`config.mk`:
```
export PLATFORM = ihp-sg13g2
export DESIGN_NAME = operand_sequencer
export DESIGN_NICKNAME = d
export VERILOG_FILES = /design/src/rtl/operand_sequencer.sv
export SDC_FILE = /design/constraint.sdc
export NUM_CORES = 1
export LEC_CHECK = 0
export BUFFER_PORTS_ARGS = -buffer_cell sg13g2_buf_4
export CAP_MARGIN = 15
export CORE_AREA = 18 18 103 106
export CTS_BUF_LIST = sg13g2_buf_4 sg13g2_buf_8
export DETAILED_ROUTE_END_ITERATION = 16
export DIE_AREA = 0 0 121 124
export HOLD_SLACK_MARGIN = 0.03
export PLACE_DENSITY = 0.9
export REMOVE_ABC_BUFFERS = 1
export SYNTH_ARGS = -nofsm -noshare
export SYNTH_HDL_FRONTEND = slang
export SYNTH_SLANG_ARGS = --single-unit
```
`constraint.sdc`:
```
create_clock -name clock -period 1.25 [get_ports clock]
set_clock_uncertainty 0.05 [all_clocks]
set_input_delay 0.3125 -clock clock [delete_from_list [all_inputs] [get_ports clock]]
set_output_delay 0.3125 -clock clock [all_outputs]
set_load 0.01 [all_outputs]
```
`src/rtl/operand_sequencer.sv`:
```
// rtl/operand_sequencer.sv - register-file read/write sequencer feeding the ALU (option: OPSEQ_ZERO_REG_EN)
module operand_sequencer #(
    parameter int WORD_SIZE     = 8,
    parameter int REG_ADDR_SIZE = 3,
    parameter int OPCODE_SIZE   = 4
) (
    input  logic                     clock,
    input  logic                     reset_enable,
    input  logic                     instr_valid,
    output logic                     instr_ready,
    input  logic [OPCODE_SIZE-1:0]   instr_opcode,
    input  logic [REG_ADDR_SIZE-1:0] instr_dst,
    input  logic [REG_ADDR_SIZE-1:0] instr_src1,
    input  logic [REG_ADDR_SIZE-1:0] instr_src2,
    input  logic                     wb_valid,
    output logic                     wb_ready,
    input  logic [REG_ADDR_SIZE-1:0] wb_dst,
    input  logic [WORD_SIZE-1:0]     wb_data,
    output logic [REG_ADDR_SIZE-1:0] rf_num1,
    output logic [REG_ADDR_SIZE-1:0] rf_num2,
    output logic [WORD_SIZE-1:0]     rf_set_val,
    output logic                     rf_get_enable,
    output logic                     rf_set_enable,
    input  logic [WORD_SIZE-1:0]     rf_out1,
    input  logic [WORD_SIZE-1:0]     rf_out2,
    output logic                     op_valid,
    input  logic                     op_ready,
    output logic [OPCODE_SIZE-1:0]   op_opcode,
    output logic [REG_ADDR_SIZE-1:0] op_dst,
    output logic [WORD_SIZE-1:0]     op_a,
    output logic [WORD_SIZE-1:0]     op_b
);

    typedef enum logic [1:0] {
        S_IDLE    = 2'd0,
        S_READ    = 2'd1,
        S_CAPTURE = 2'd2,
        S_ISSUE   = 2'd3
    } state_t;

    state_t                   state_q,     state_d;
    logic [OPCODE_SIZE-1:0]   opcode_q,    opcode_d;
    logic [REG_ADDR_SIZE-1:0] dst_q,       dst_d;
    logic [REG_ADDR_SIZE-1:0] src1_q,      src1_d;
    logic [REG_ADDR_SIZE-1:0] src2_q,      src2_d;
    logic                     op_valid_q,  op_valid_d;
    logic [OPCODE_SIZE-1:0]   op_opcode_q, op_opcode_d;
    logic [REG_ADDR_SIZE-1:0] op_dst_q,    op_dst_d;
    logic [WORD_SIZE-1:0]     op_a_q,      op_a_d;
    logic [WORD_SIZE-1:0]     op_b_q,      op_b_d;

    logic                     wb_fire;
    logic                     wb_writes_rf;
    logic [WORD_SIZE-1:0]     cap_a;
    logic [WORD_SIZE-1:0]     cap_b;

    assign op_valid  = op_valid_q;
    assign op_opcode = op_opcode_q;
    assign op_dst    = op_dst_q;
    assign op_a      = op_a_q;
    assign op_b      = op_b_q;

    // Handshake readiness: writebacks are only held off while the register file is being read.
    always_comb begin
        wb_ready    = (state_q == S_IDLE) || (state_q == S_ISSUE);
        instr_ready = (state_q == S_IDLE) && !wb_valid;
        wb_fire     = wb_ready && wb_valid;
`ifdef OPSEQ_ZERO_REG_EN
        wb_writes_rf = wb_fire && (wb_dst != '0);
        cap_a        = (src1_q == '0) ? '0 : rf_out1;
        cap_b        = (src2_q == '0) ? '0 : rf_out2;
`else
        wb_writes_rf = wb_fire;
        cap_a        = rf_out1;
        cap_b        = rf_out2;
`endif
    end

    // Register-file port mux: a write cycle and a read cycle are mutually exclusive by state.
    always_comb begin
        rf_num1       = '0;
        rf_num2       = '0;
        rf_set_val    = '0;
        rf_get_enable = 1'b0;
        rf_set_enable = 1'b0;
        if (wb_writes_rf) begin
            rf_set_enable = 1'b1;
            rf_num1       = wb_dst;
            rf_set_val    = wb_data;
        end else if (state_q == S_READ) begin
            rf_get_enable = 1'b1;
            rf_num1       = src1_q;
            rf_num2       = src2_q;
        end
    end

    // Next-state and next-output computation for the sequencing FSM.
    always_comb begin
        state_d     = state_q;
        opcode_d    = opcode_q;
        dst_d       = dst_q;
        src1_d      = src1_q;
        src2_d      = src2_q;
        op_valid_d  = op_valid_q;
        op_opcode_d = op_opcode_q;
        op_dst_d    = op_dst_q;
        op_a_d      = op_a_q;
        op_b_d      = op_b_q;
        case (state_q)
            S_IDLE: begin
                if (instr_valid && instr_ready) begin
                    opcode_d = instr_opcode;
                    dst_d    = instr_dst;
                    src1_d   = instr_src1;
                    src2_d   = instr_src2;
                    state_d  = S_READ;
                end
            end
            S_READ: begin
                state_d = S_CAPTURE;
            end
            S_CAPTURE: begin
                // Read data is registered by the register file, so it is valid in this cycle.
                op_a_d      = cap_a;
                op_b_d      = cap_b;
                op_opcode_d = opcode_q;
                op_dst_d    = dst_q;
                op_valid_d  = 1'b1;
                state_d     = S_ISSUE;
            end
            S_ISSUE: begin
                if (op_ready) begin
                    op_valid_d = 1'b0;
                    state_d    = S_IDLE;
                end
            end
            default: begin
                state_d = S_IDLE;
            end
        endcase
    end

    // State and registered ALU outputs; reset discards any in-flight instruction.
    always_ff @(posedge clock) begin
        if (reset_enable) begin
            state_q     <= S_IDLE;
            opcode_q    <= '0;
            dst_q       <= '0;
            src1_q      <= '0;
            src2_q      <= '0;
            op_valid_q  <= 1'b0;
            op_opcode_q <= '0;
            op_dst_q    <= '0;
            op_a_q      <= '0;
            op_b_q      <= '0;
        end else begin
            state_q     <= state_d;
            opcode_q    <= opcode_d;
            dst_q       <= dst_d;
            src1_q      <= src1_d;
            src2_q      <= src2_d;
            op_valid_q  <= op_valid_d;
            op_opcode_q <= op_opcode_d;
            op_dst_q    <= op_dst_d;
            op_a_q      <= op_a_d;
            op_b_q      <= op_b_d;
        end
    end

endmodule

```
==> out/summary.md, run 1 <==
The logs give 15,000 sq um for the area enclosed by the die boundary and 0.10 ns for the setup slack on the worst flop-to-flop path. The synthesized netlist occupies a cell area of 3480 sq um. In the final layout, the multi-input gates occupy 1350 sq um. Clock tree synthesis found a total of 39 sinks. At the pin with the least slew margin, the transition time is 0.159 ns. The die is 121 um wide. The fraction of power consumed by sequential logic was 64.4%. The average instance in the mapped netlist occupies 17.7 sq um. The internal portion of the total power is 0.00230 W.

For the sum of Metal3 wire segment lengths after detailed routing, the log shows 3020 um. The number of global-route vias before repair is 1,744. The die extent in y was 124 um. The core region is 7340 sq um. The number of I/O pins is 87. For this run the aggregate overflow at the end of global routing stands at 0. The detailed-router iteration count before antenna repair is 4. The smallest clock period supported by the final layout is computed as 1.40 ns. The count of yosys warnings during synthesis is 1, and the proportion of power drawn by the clock network is 19.4%.

Counting the buffers created by CTS gives 9. The number of tap cells inserted was 0; the share of the synthesized area in the top cell type was 55.0%. After detailed routing, the number of remaining DRC violations is 0. The count of nets left with antenna violations once routing finished came out at 0. For this design the ratio of total power to cell area is 521 nW/um^2.

The arrival time at the worst endpoint was 1.03 ns. TritonCTS built the clock tree. Leading area contributor after synthesis: sg13g2_dfrbpq_1. The critical path in this run is classified as reg -> out.

The per-cell via count in the routed design was 4.75; the total length of routed Metal4 wires was 110 um. Synthesis inferred 39 register bits. Area growth from synthesis to layout: 52.9%. In this run the power spent charging and discharging nets is 0.000466 W.

The post-detailed-route wirelength per cell is 22.2 um, and the relative slew slack is 93.7%. The detailed-route via count is 1,668, and the switching part of the total is 16.8%. After the first detailed-routing iteration, the DRC count stood at 45. In this run the static leakage power is 172 nW. Static timing analysis puts the maximum clock frequency at 716 MHz. In the final routing, the length of wire on Metal2 measures 4680 um. The logs give 0 for the final count of hold timing violations and -1.89 ns for the final total negative setup slack. The clock passes through at most 2 buffers.

The initial utilization of the core area, before any placement, comes to 47.3%. By area the synthesized netlist is led by sg13g2_dfrbpq_1 55%, sg13g2_nand2_1 10%, sg13g2_nor2b_1 7.0%. After floorplanning, the core was divided into 23 placement rows. The number of distinct library cell variants in the gate-level netlist after synthesis is 20, and the H-tree depth is 3. The congestion estimate from routability-driven global placement came to 0.500.

Of the total power, combinational logic draws 16.1%. Dividing the final minimum period by the clock period gives 112%. The number of pins with negative max-slew slack in the final report was 0; the clock input transition at the sequential cells of the worst setup and hold paths was 0.04 ns. The tools report the element type at the critical path end as an output port.

The fill cell total of the finished layout came out at 324. The wire-length estimate of the detail-placed layout is 6240 um. Setup repair after global routing could not meet its margin everywhere. The tools report the count of endpoints failing setup in the final report as 17. The buffer cell driving the clock tree root was sg13g2_buf_4. The first-pass GRT wire length came out at 11,900 um. The commonest cells after synthesis are 48 x sg13g2_nand2_1, 39 x sg13g2_dfrbpq_1, 27 x sg13g2_nor2b_1, 24 x sg13g2_a21oi_1, 16 x sg13g2_and2_1. For this run, the leading register cell type out of synthesis is sg13g2_dfrbpq_1. The max-fanout violation count was 0. For this run, the post-layout net count is 397. The final reports fail on negative setup slack. Data on the critical path is required at its endpoint by 0.89 ns. The tools report the overall track demand over capacity in global routing as 7.45%. For the smallest hold slack, the log shows 0.197 ns. The run finished, with violations left.

The class of the tightest hold or removal check was in -> reg. The minimum setup slack in the final design was -0.146 ns. Sequential cells were found to cover 55.0% of the synthesized design area.

The port buffer count came out at 86. Wires add up to 7810 um. The tools report the total area of sequential cells as 1910 sq um. The highest net fanout along the worst path works out to 8. Among all cell types in the netlist, the one instantiated most often is sg13g2_nand2_1. The later-pin clock latency in the skew report is 0.23 ns, and the pin count of the biggest net entering global routing is 9. Initial antenna violation count: 0.

The run gives 0 as the count of maximum capacitance violations. The tools report the count of inserted antenna diode cells as 0. The worst setup path is launched from a flop. The cell count after synthesis came out at 196.

The post-route netlist has 32.5% of its cells at a drive strength greater than 1. Across the VDD grid, the largest voltage drop is 4.38 mV.
-- cell usage in the layout, fill, tap and decap left out --
master and n:
sg13g2_inv_1 1, sg13g2_a21o_1 3, sg13g2_nor2b_2 2, sg13g2_dfrbpq_2 2, sg13g2_nor3_2 1, sg13g2_nand2_1 48
sg13g2_a21oi_1 24, sg13g2_xnor2_1 1, sg13g2_nand2b_2 1, sg13g2_buf_8 10, sg13g2_and2_2 1, sg13g2_buf_4 87
sg13g2_dfrbpq_1 37, sg13g2_nor2b_1 26, sg13g2_tiehi 39, sg13g2_mux2_1 13, sg13g2_and3_1 1, sg13g2_nor3_1 1
sg13g2_buf_2 10, sg13g2_a22oi_1 1, sg13g2_nor2_1 3, sg13g2_buf_1 24, sg13g2_and2_1 15
-- power groups by stage --
stage	clock network [W]	logic (W)	registers [W]
6_report	0.000537	0.000447	0.00178
5_1_grt	0.000607	0.000484	0.00179
4_1_cts	0.000548	0.000424	0.00178
3_5_place_dp	0	0.000387	0.00180
3_3_place_gp	0	0.000377	0.00180
2_1_floorplan	0	0.000140	0.00181
-- routing by layer --
| metal | up-vias | share of wire (%) | track usage (%) |
|---|---|---|---|
| Metal3 | 18 | 39 | 10.1 |
| Metal5 | - | 0 | 0 |
| Metal1 | 936 | - | - |
| Metal2 | 714 | 60 | 20.8 |
| Metal4 | 0 | 1.4 | 0 |
-- kinds of logic after synthesis --
| kind of cell | synth area share [%] |
|---|---|
| xor gates and xnor gates | 0.418 |
| and+or+nand+nor | 23.6 |
| DFF | 55.0 |
| other | 0.209 |
| muxes | 6.79 |
| AOI/OAI and AO/OA | 7.67 |
| buffers and inverters | 6.37 |
-- registers in the layout, summed over array words and instances, names as in the netlist --
register   count
op_b           8
op_dst         3
src2_q         3
dst_q          3
opcode_q       4
op_a           8
op_opcode      4
src1_q         3
state_q        2
op_valid       1
-- critical path, stage by stage, from the launching register on --
cell and delay [ns]:
sg13g2_dfrbpq_2 0.20, sg13g2_xnor2_1 0.10, sg13g2_buf_1 0.10, sg13g2_and2_2 0.12, sg13g2_buf_8 0.08, sg13g2_a21o_1 0.12
sg13g2_buf_8 0.08
-- area by class of cell --
class,instances,area share [%]
Clock inverter,1,0.102
Sequential cell,39,36.0
Multi-Input combinational cell,141,25.4
Tie cell,39,5.33
Timing Repair Buffer,122,30.7
Clock buffer,9,2.46
-- repair_timing --
action,in CTS,in global routing
setup buffers,9,5
endpoints found under the setup margin,16,26
hold buffers,0,0
pin swaps,10,3
gates resized for setup,11,8
-- per-stage QoR --
| stage | utilization, % | std cells | worst slack (ns) | total power [W] | area [sq um] |
|---|---|---|---|---|---|
| floorplan | - | 219 | 0.0924 | 0.00195 | 3530 |
| global placement | 68.0 | 329 | 0.0766 | 0.00218 | 4990 |
| detailed placement | 68.0 | 329 | 0.0457 | 0.00219 | 4990 |
| CTS | 71.6 | 348 | -0.0543 | 0.00276 | 5260 |
| global route | 72.4 | 351 | -0.210 | 0.00288 | 5310 |
| finish | 72.4 | 351 | -0.146 | 0.00277 | 5310 |
-- worst paths after layout --
check / start / depth (start not counted) / endpoint
worst max-delay path: state_q[1]$_SDFFE_PP0P_ / 6 / rf_num1[2]
worst min-delay path: rf_out2[5] / 3 / op_b[5]$_SDFFE_PP0P_
worst min register to register: dst_q[0]$_SDFFE_PP0P_ / 2 / op_dst[0]$_SDFFE_PP0P_
worst max register to register: state_q[1]$_SDFFE_PP0P_ / 6 / op_b[6]$_SDFFE_PP0P_
Note: power is estimated with default switching activity, not from simulation.
==> run 2, diff against run 1 <==
--- a/config.mk
+++ b/config.mk
@@ -7,10 +7,10 @@
 export LEC_CHECK = 0
 export BUFFER_PORTS_ARGS = -buffer_cell sg13g2_buf_4
 export CAP_MARGIN = 15
-export CORE_AREA = 18 18 103 106
+export CORE_AREA = 18 18 99 110
 export CTS_BUF_LIST = sg13g2_buf_4 sg13g2_buf_8
 export DETAILED_ROUTE_END_ITERATION = 16
-export DIE_AREA = 0 0 121 124
+export DIE_AREA = 0 0 117 128
 export HOLD_SLACK_MARGIN = 0.03
 export PLACE_DENSITY = 0.9
 export REMOVE_ABC_BUFFERS = 1
==> run 2 against run 1 <==
The flow still finishes with violations (negative setup slack). Flip-flop and latch count unchanged. Clock power down 1%. Global-route usage down 0.37 points. Critical path type unchanged. Critical endpoint unchanged. Largest power group unchanged.
==> out/summary.md, run 2 (synthesized netlist as in run 1, its figures left out) <==
Setup slack at placement: 0.0771 ns (was 0.0457 ns). For the overall track demand over capacity in global routing, the log shows 7.08% (was 7.45%). Ordered cell list for the critical path: xnor2_1 > and2_2 > buf_8 > a21o_1 > buf_8 (was xnor2_1 > buf_1 > and2_2 > buf_8 > a21o_1 > buf_8). The worst stage delay on the critical path is 0.20 ns (about the same), and the starting DRC count in detailed routing is 73 (was 45). The switching part of the total came out at 16.4% (was 16.8%). The class of the tightest hold or removal check is in -> reg (unchanged). TritonCTS built the clock tree.

Setup repair after global routing could not meet its margin everywhere. The tools report the cell area after layout as 5250 sq um (was 5310 sq um). The fraction of power consumed by sequential logic was 65.2% (was 64.4%).

The port buffer count was 86 (unchanged). The tools report the total detailed-routing wirelength as 7450 um (was 7810 um). Weighted congestion reported at the end of routability-driven placement: 0.527 (was 0.500). The tools report the proportion of power drawn by the clock network as 19.4% (about the same). The logs give 391 (was 397) for the final net count and 0.89 ns (about the same) for the endpoint required time on the critical path. The detailed-route via count is 1,641 (was 1,668), and the share of final-layout standard cells stronger than drive strength 1 is 31.0% (was 32.5%). The number of tap cells inserted was 0 (unchanged).

The type of the worst setup path is reg -> out (unchanged). The later-pin clock latency in the skew report was 0.22 ns (was 0.23 ns). The start of the worst register-to-register path is state_q[1]$_SDFFE_PP0P_ (unchanged). Leading cell types in the layout, fill and taps excluded: 86 x sg13g2_buf_4, 48 x sg13g2_nand2_1, 39 x sg13g2_tiehi (was 87 x sg13g2_buf_4, 48 x sg13g2_nand2_1, 39 x sg13g2_tiehi).

The count of buffer and inverter cells on the critical path is 2 (was 3), and the H-tree depth is 3 (unchanged). The transition time at the pin with the least slew margin is 0.172 ns (was 0.159 ns), and the overall power is 0.00273 W (was 0.00277 W). The tools report the launch point of the worst path as state_q[0]$_SDFFE_PP0P_ (was state_q[1]$_SDFFE_PP0P_). The relative slew slack came out at 93.1% (was 93.7%). The post-route antenna net violation count was 0 (unchanged). The floorplan core area is 7320 sq um (was 7340 sq um), and the residual DRC count is 0 (unchanged).

The final critical-path required period is 1.31 ns (was 1.40 ns). The tools report the post-placement cell area as 4980 sq um (was 4990 sq um). For the number of pins with negative max-slew slack in the final report, the log shows 0 (unchanged). The run finished, with violations left.

The portion of the clock cycle consumed by the worst path in the final layout was 105% (was 112%). The minimum setup slack in the final design is -0.0625 ns (was -0.146 ns), and the sum of overflow across all layers after global routing is 0 (unchanged). The power per cell area works out to 521 nW/um^2 (about the same). The highest net fanout along the worst path is 7 (was 8).

Worst-path cell with the longest stage delay: sg13g2_dfrbpq_2 (unchanged). Count of endpoints failing setup in the final report: 15 (was 17). The worst ir drop on vdd came out at 5.24 mV (was 4.38 mV). The number of buffers on the longest clock path was 2 (unchanged); the count of hold-fix buffers inserted at cts was 0 (unchanged). Initial antenna violation count: 0 (unchanged). The TritonCTS buffer count was 9 (unchanged). The post-detailed-route wirelength per cell was 21.6 um (was 22.2 um). The tools report the smallest hold slack as 0.206 ns (was 0.197 ns). The tools report the row count as 24 (was 23). The tools report the number of non-filler instances in the completed layout as 345 (was 351). The die extent in y was 128 um (was 124 um); the count of inserted antenna diode cells was 0 (unchanged).

The static leakage came out at 174 nW (was 172 nW). The logs give 87 (unchanged) for the number of I/O pins and 0 (unchanged) for the max-fanout violation count. The first-pass GRT wire length was 11,400 um (was 11,900 um). The total net switching power came out at 0.000449 W (was 0.000466 W). Kind of cell adding the most delay to the critical path: flip-flops (was buffers and inverters). The horizontal die dimension is 117 um (was 121 um), and the highest clock rate is 762 MHz (was 716 MHz). Most common cell after layout, fill and taps aside: sg13g2_buf_4 (unchanged).

The number of placed instances, taps included is 329 (unchanged). The arrival time at the worst endpoint is 0.95 ns (was 1.03 ns). The clock input transition at the sequential cells of the worst setup and hold paths came out at 0.04 ns (about the same).

Failing checks: negative setup slack (unchanged). The count of maximum capacitance violations was 0 (unchanged); the proportion of power drawn by combinational gates was 15.4% (was 16.1%). The kind of start point of the critical path is a flop (unchanged). The run gives 47.5% (was 47.3%) as the starting density of the core.

The run gives 4 (unchanged) as the detailed-router iteration count before antenna repair. The count of clock tree sinks came out at 39 (unchanged). The pin count of the biggest net entering global routing is 9 (unchanged). The run gives 0 (unchanged) as the final count of hold timing violations. For the number of global-route vias before repair, the log shows 1,736 (was 1,744). The run gives 6130 um (was 6240 um) as the placed wire-length estimate after detailed placement. The area growth from synthesis to layout was 50.9% (was 52.9%). The buffer cell driving the clock tree root was sg13g2_buf_4 (unchanged). The area enclosed by the die boundary came out at 15,000 sq um (about the same). Cell type with the highest occurrence count on the critical path: sg13g2_buf_8 (unchanged).

The per-cell via count in the routed design is 4.76 (was 4.75). Launch instance of the worst min-delay path: rf_out1[6] (was rf_out2[5]). The tools report the element type at the critical path end as an output port (unchanged).

For the internal power contribution, the log shows 0.00229 W (was 0.00230 W).
run 2: cell types whose count changed in the layout (fill, tap and decap cells not counted), sizes merged:
cell  previous run  this run
buf            131       125
run 2: through the flow:
stage	utilization [%]	TNS, ns
detailed placement	68.0	0
global placement	68.0	0
CTS	71.3	-0.484
floorplan	-	0
global route	71.7	-1.48
finish	71.7	-0.651
run 2: what timing repair did:
| action | CTS | global route |
|---|---|---|
| gates cloned | 0 | 0 |
| endpoints found under the setup margin | 15 | 16 |
| pin swaps | 8 | 5 |
| setup buffers | 4 | 2 |
| resized for setup | 12 | 2 |
run 2: worst paths after layout:
path	depth (start not counted)	slack [ns]	end
worst min register to register	2	0.24	op_dst[2]$_SDFFE_PP0P_
worst max-delay path	5	-0.06	rf_num1[2]
worst min-delay path	3	0.21	op_a[6]$_SDFFE_PP0P_
worst max register to register	7	0.10	src1_q[1]$_SDFFE_PP0P_
run 2: worst min-delay path: stages:
cell and delay [ns]:
sg13g2_buf_4 0.06, sg13g2_nand2_1 0.03, sg13g2_a21oi_1 0.04
run 2: area by class of cell:
type / instances / area, sq um
repair buffers: 116 / 1570
fillers: 328 / 2070
clock inverters: 1 / 5.44
multi-input cells: 141 / 1340
tie cells: 39 / 283
flip-flops and latches: 39 / 1910
clock buffers: 9 / 131
run 2: power groups by stage:
stage,clock (W),sequential (W),combinational [W]
global placement,0,0.00180,0.000374
global route,0.000593,0.00179,0.000455
CTS,0.000544,0.00178,0.000411
finish,0.000530,0.00178,0.000421
floorplan,0,0.00181,0.000140
detailed placement,0,0.00180,0.000383
run 2: per-layer routing:
layer	up-vias	track usage, %	wire length, um
Metal5	-	0	0
Metal4	0	0	7
Metal3	4	9.75	2940
Metal2	718	20.2	4510
Metal1	919	-	-
==> run 3, diff against run 2 <==
--- a/config.mk
+++ b/config.mk
@@ -7,10 +7,10 @@
 export LEC_CHECK = 0
 export BUFFER_PORTS_ARGS = -buffer_cell sg13g2_buf_4
 export CAP_MARGIN = 15
-export CORE_AREA = 18 18 99 110
+export CORE_AREA = 18 18 127 87
 export CTS_BUF_LIST = sg13g2_buf_4 sg13g2_buf_8
 export DETAILED_ROUTE_END_ITERATION = 16
-export DIE_AREA = 0 0 117 128
+export DIE_AREA = 0 0 145 105
 export HOLD_SLACK_MARGIN = 0.03
 export PLACE_DENSITY = 0.9
 export REMOVE_ABC_BUFFERS = 1
==> run 3 against run 2 <==
The flow still finishes with violations (negative setup slack). Clock power is essentially flat. Clock-buffer cell count unchanged. Via count rose by 3.7%. Flip-flop and latch count did not move. Cell count rose by 1.4%. Critical path type unchanged. Critical endpoint is now rf_num1[1]. Largest cell class unchanged.
==> out/summary.md, run 3 (synthesized netlist as in run 1, its figures left out) <==
The run finished, with violations left. Failing checks: negative setup slack (unchanged). The post-detailed-route wirelength per cell works out to 22.6 um (was 21.6 um). The cell area after layout is 5300 sq um (was 5250 sq um), and the weighted congestion reported at the end of routability-driven placement is 0.535 (was 0.527). The run gives 5.48 mV (was 5.24 mV) as the worst ir drop on vdd. The run gives 0 (unchanged) as the max-fanout violation count.

The die extent in y was 105 um (was 128 um); the clock input transition at the sequential cells of the worst setup and hold paths was 0.04 ns (about the same). Number of tap cells inserted: 0 (unchanged). The share of final-layout standard cells stronger than drive strength 1 works out to 32.0% (was 31.0%). For the post-route antenna net violation count, the log shows 0 (unchanged). The worst-path cell with the longest stage delay is sg13g2_dfrbpq_2 (unchanged). The tools report the buffer cell driving the clock tree root as sg13g2_buf_4 (unchanged).

The class of the tightest hold or removal check was in -> reg (unchanged). The kind of start point of the critical path is a flop (unchanged). Per-cell via count in the routed design: 4.86 (was 4.76).

The later-pin clock latency in the skew report was 0.22 ns (about the same); the area growth from synthesis to layout was 52.5% (was 50.9%). Leading cell types in the layout, fill and taps excluded: 89 x sg13g2_buf_4, 48 x sg13g2_nand2_1, 39 x sg13g2_tiehi (was 86 x sg13g2_buf_4, 48 x sg13g2_nand2_1, 39 x sg13g2_tiehi). The row count came out at 18 (was 24).

Placed wire-length estimate after detailed placement: 6300 um (was 6130 um). The count of endpoints failing setup in the final report is 16 (was 15), and the detailed-route via count is 1,702 (was 1,641). The starting density of the core is 47.1% (was 47.5%). Setup repair after global routing could not meet its margin everywhere.

The final critical-path required period works out to 1.34 ns (was 1.31 ns). The most common cell after layout, fill and taps aside is sg13g2_buf_4 (unchanged). The overall track demand over capacity in global routing was 7.34% (was 7.08%); the first-pass GRT wire length was 12,200 um (was 11,400 um).

Total length of routed Metal4 wires: 221 um (was 7 um). The tools report the final count of hold timing violations as 0 (unchanged). For the count of maximum capacitance violations, the log shows 0 (unchanged).

The cell type with the highest occurrence count on the critical path is sg13g2_buf_8 (unchanged). The arrival time at the worst endpoint came out at 0.97 ns (was 0.95 ns). The starting DRC count in detailed routing was 55 (was 73); the sum of overflow across all layers after global routing was 0 (unchanged). The static leakage is 175 nW (was 174 nW).

The type of the worst setup path is reg -> out (unchanged). For the number of I/O pins, the log shows 87 (unchanged). The final net count is 396 (was 391). The tools report the initial antenna violation count as 0 (unchanged). Ordered cell list for the critical path: xnor2_1 > and2_2 > buf_8 > a21o_1 > buf_8 (unchanged). The logs give 2 (unchanged) for the number of buffers on the longest clock path and 0 (unchanged) for the residual DRC count. The area enclosed by the die boundary is 15,200 sq um (was 15,000 sq um), and the port buffer count is 86 (unchanged).

The element type at the critical path end is an output port (unchanged). The setup slack on the worst flop-to-flop path is 0.09 ns (was 0.10 ns). The minimum setup slack in the final design came out at -0.0867 ns (was -0.0625 ns). The count of inserted antenna diode cells was 0 (unchanged); the floorplan core area was 7380 sq um (was 7320 sq um). The sum of Metal3 wire segment lengths after detailed routing is 3250 um (was 2940 um).

The power per cell area was 520 nW/um^2 (was 521 nW/um^2). The highest clock rate was 748 MHz (was 762 MHz); the post-placement cell area was 4980 sq um (about the same). Worst stage delay on the critical path: 0.20 ns (about the same).

The endpoint required time on the critical path was 0.89 ns (about the same); the sum of routed wire segments on Metal2 was 4430 um (was 4510 um). The run gives 9 (unchanged) as the pin count of the biggest net entering global routing. The kind of cell adding the most delay to the critical path was flip-flops (unchanged). The total detailed-routing wirelength came out at 7900 um (was 7450 um). TritonCTS built the clock tree. Number of pins with negative max-slew slack in the final report: 0 (unchanged). The count of buffer and inverter cells on the critical path is 2 (unchanged). The transition time at the pin with the least slew margin came out at 0.158 ns (was 0.172 ns).

The number of global-route vias before repair was 1,822 (was 1,736); the highest net fanout along the worst path was 8 (was 7). The horizontal die dimension came out at 145 um (was 117 um). The portion of the clock cycle consumed by the worst path in the final layout is 107% (was 105%). The logs give 3 (unchanged) for the H-tree depth and 39 (unchanged) for the count of clock tree sinks. The setup slack at placement came out at 0.0168 ns (was 0.0771 ns). The relative slew slack was 93.7% (was 93.1%); the detailed-router iteration count before antenna repair was 4 (unchanged).

The TritonCTS buffer count came out at 9 (unchanged).
## run 3: cell types whose count changed in the layout (fill, tap and decap cells not counted), moves of 2 or more
cell	delta
sg13g2_buf_4	+3
sg13g2_and2_2	+2
sg13g2_and2_1	-2
sg13g2_buf_1	+4
## run 3: metrics by stage
| step | hold WS [ns] | power (W) | setup TNS (ns) | cells | utilization [%] |
|---|---|---|---|---|---|
| after CTS | 0.195 | 0.00276 | -0.730 | 346 | 71.1 |
| after detailed placement | 0.236 | 0.00219 | 0 | 328 | 67.5 |
| after global routing | 0.184 | 0.00286 | -2.14 | 350 | 71.8 |
| final | 0.203 | 0.00276 | -1.02 | 350 | 71.8 |
| after global placement | 0.230 | 0.00218 | 0 | 328 | 67.5 |
| after floorplan | 0.214 | 0.00195 | 0 | 219 | - |
## run 3: power by group
| part | internal (W) | switching, W |
|---|---|---|
| Clock | 0.000266 | 0.000267 |
| Sequential | 0.00176 | 0.0000195 |
| Combinational | 0.000265 | 0.000174 |
| Total | 0.00229 | 0.000460 |
## run 3: layout make-up
class,instances,area (sq um)
clock buffer,9,131
clock inverter,1,5.44
fill,337,2080
multi-input combinational,141,1350
sequential,39,1910
tie,39,283
timing repair buffer,121,1610
## run 3: worst paths after layout
path	start	depth (start not counted)	end
setup / recovery	state_q[0]$_SDFFE_PP0P_	5	rf_num1[1]
hold / removal	rf_out1[1]	3	op_a[1]$_SDFFE_PP0P_
setup reg to reg	state_q[1]$_SDFFE_PP0P_	7	op_b[6]$_SDFFE_PP0P_
hold reg to reg	opcode_q[1]$_SDFFE_PP0P_	2	op_opcode[1]$_SDFFE_PP0P_
## run 3: metal layers
layer   track usage (%)  vias to the layer above  share of wire, %
Metal1                -                      932                 -
Metal4            0.381                        0               2.8
Metal2             19.1                      742                56
Metal3             11.2                       28                41
Metal5                0                        -                 0
## run 3: timing repair
action                     CTS  global route
setup endpoints to repair   16            32
resized for setup           13             6
pin swaps                    8             3
setup buffers                8             5
hold buffers                 0             0
## run 3: worst min-delay path: stages
cell,delay (ns)
sg13g2_buf_4,0.06
sg13g2_nand2_1,0.03
sg13g2_a21oi_1,0.05
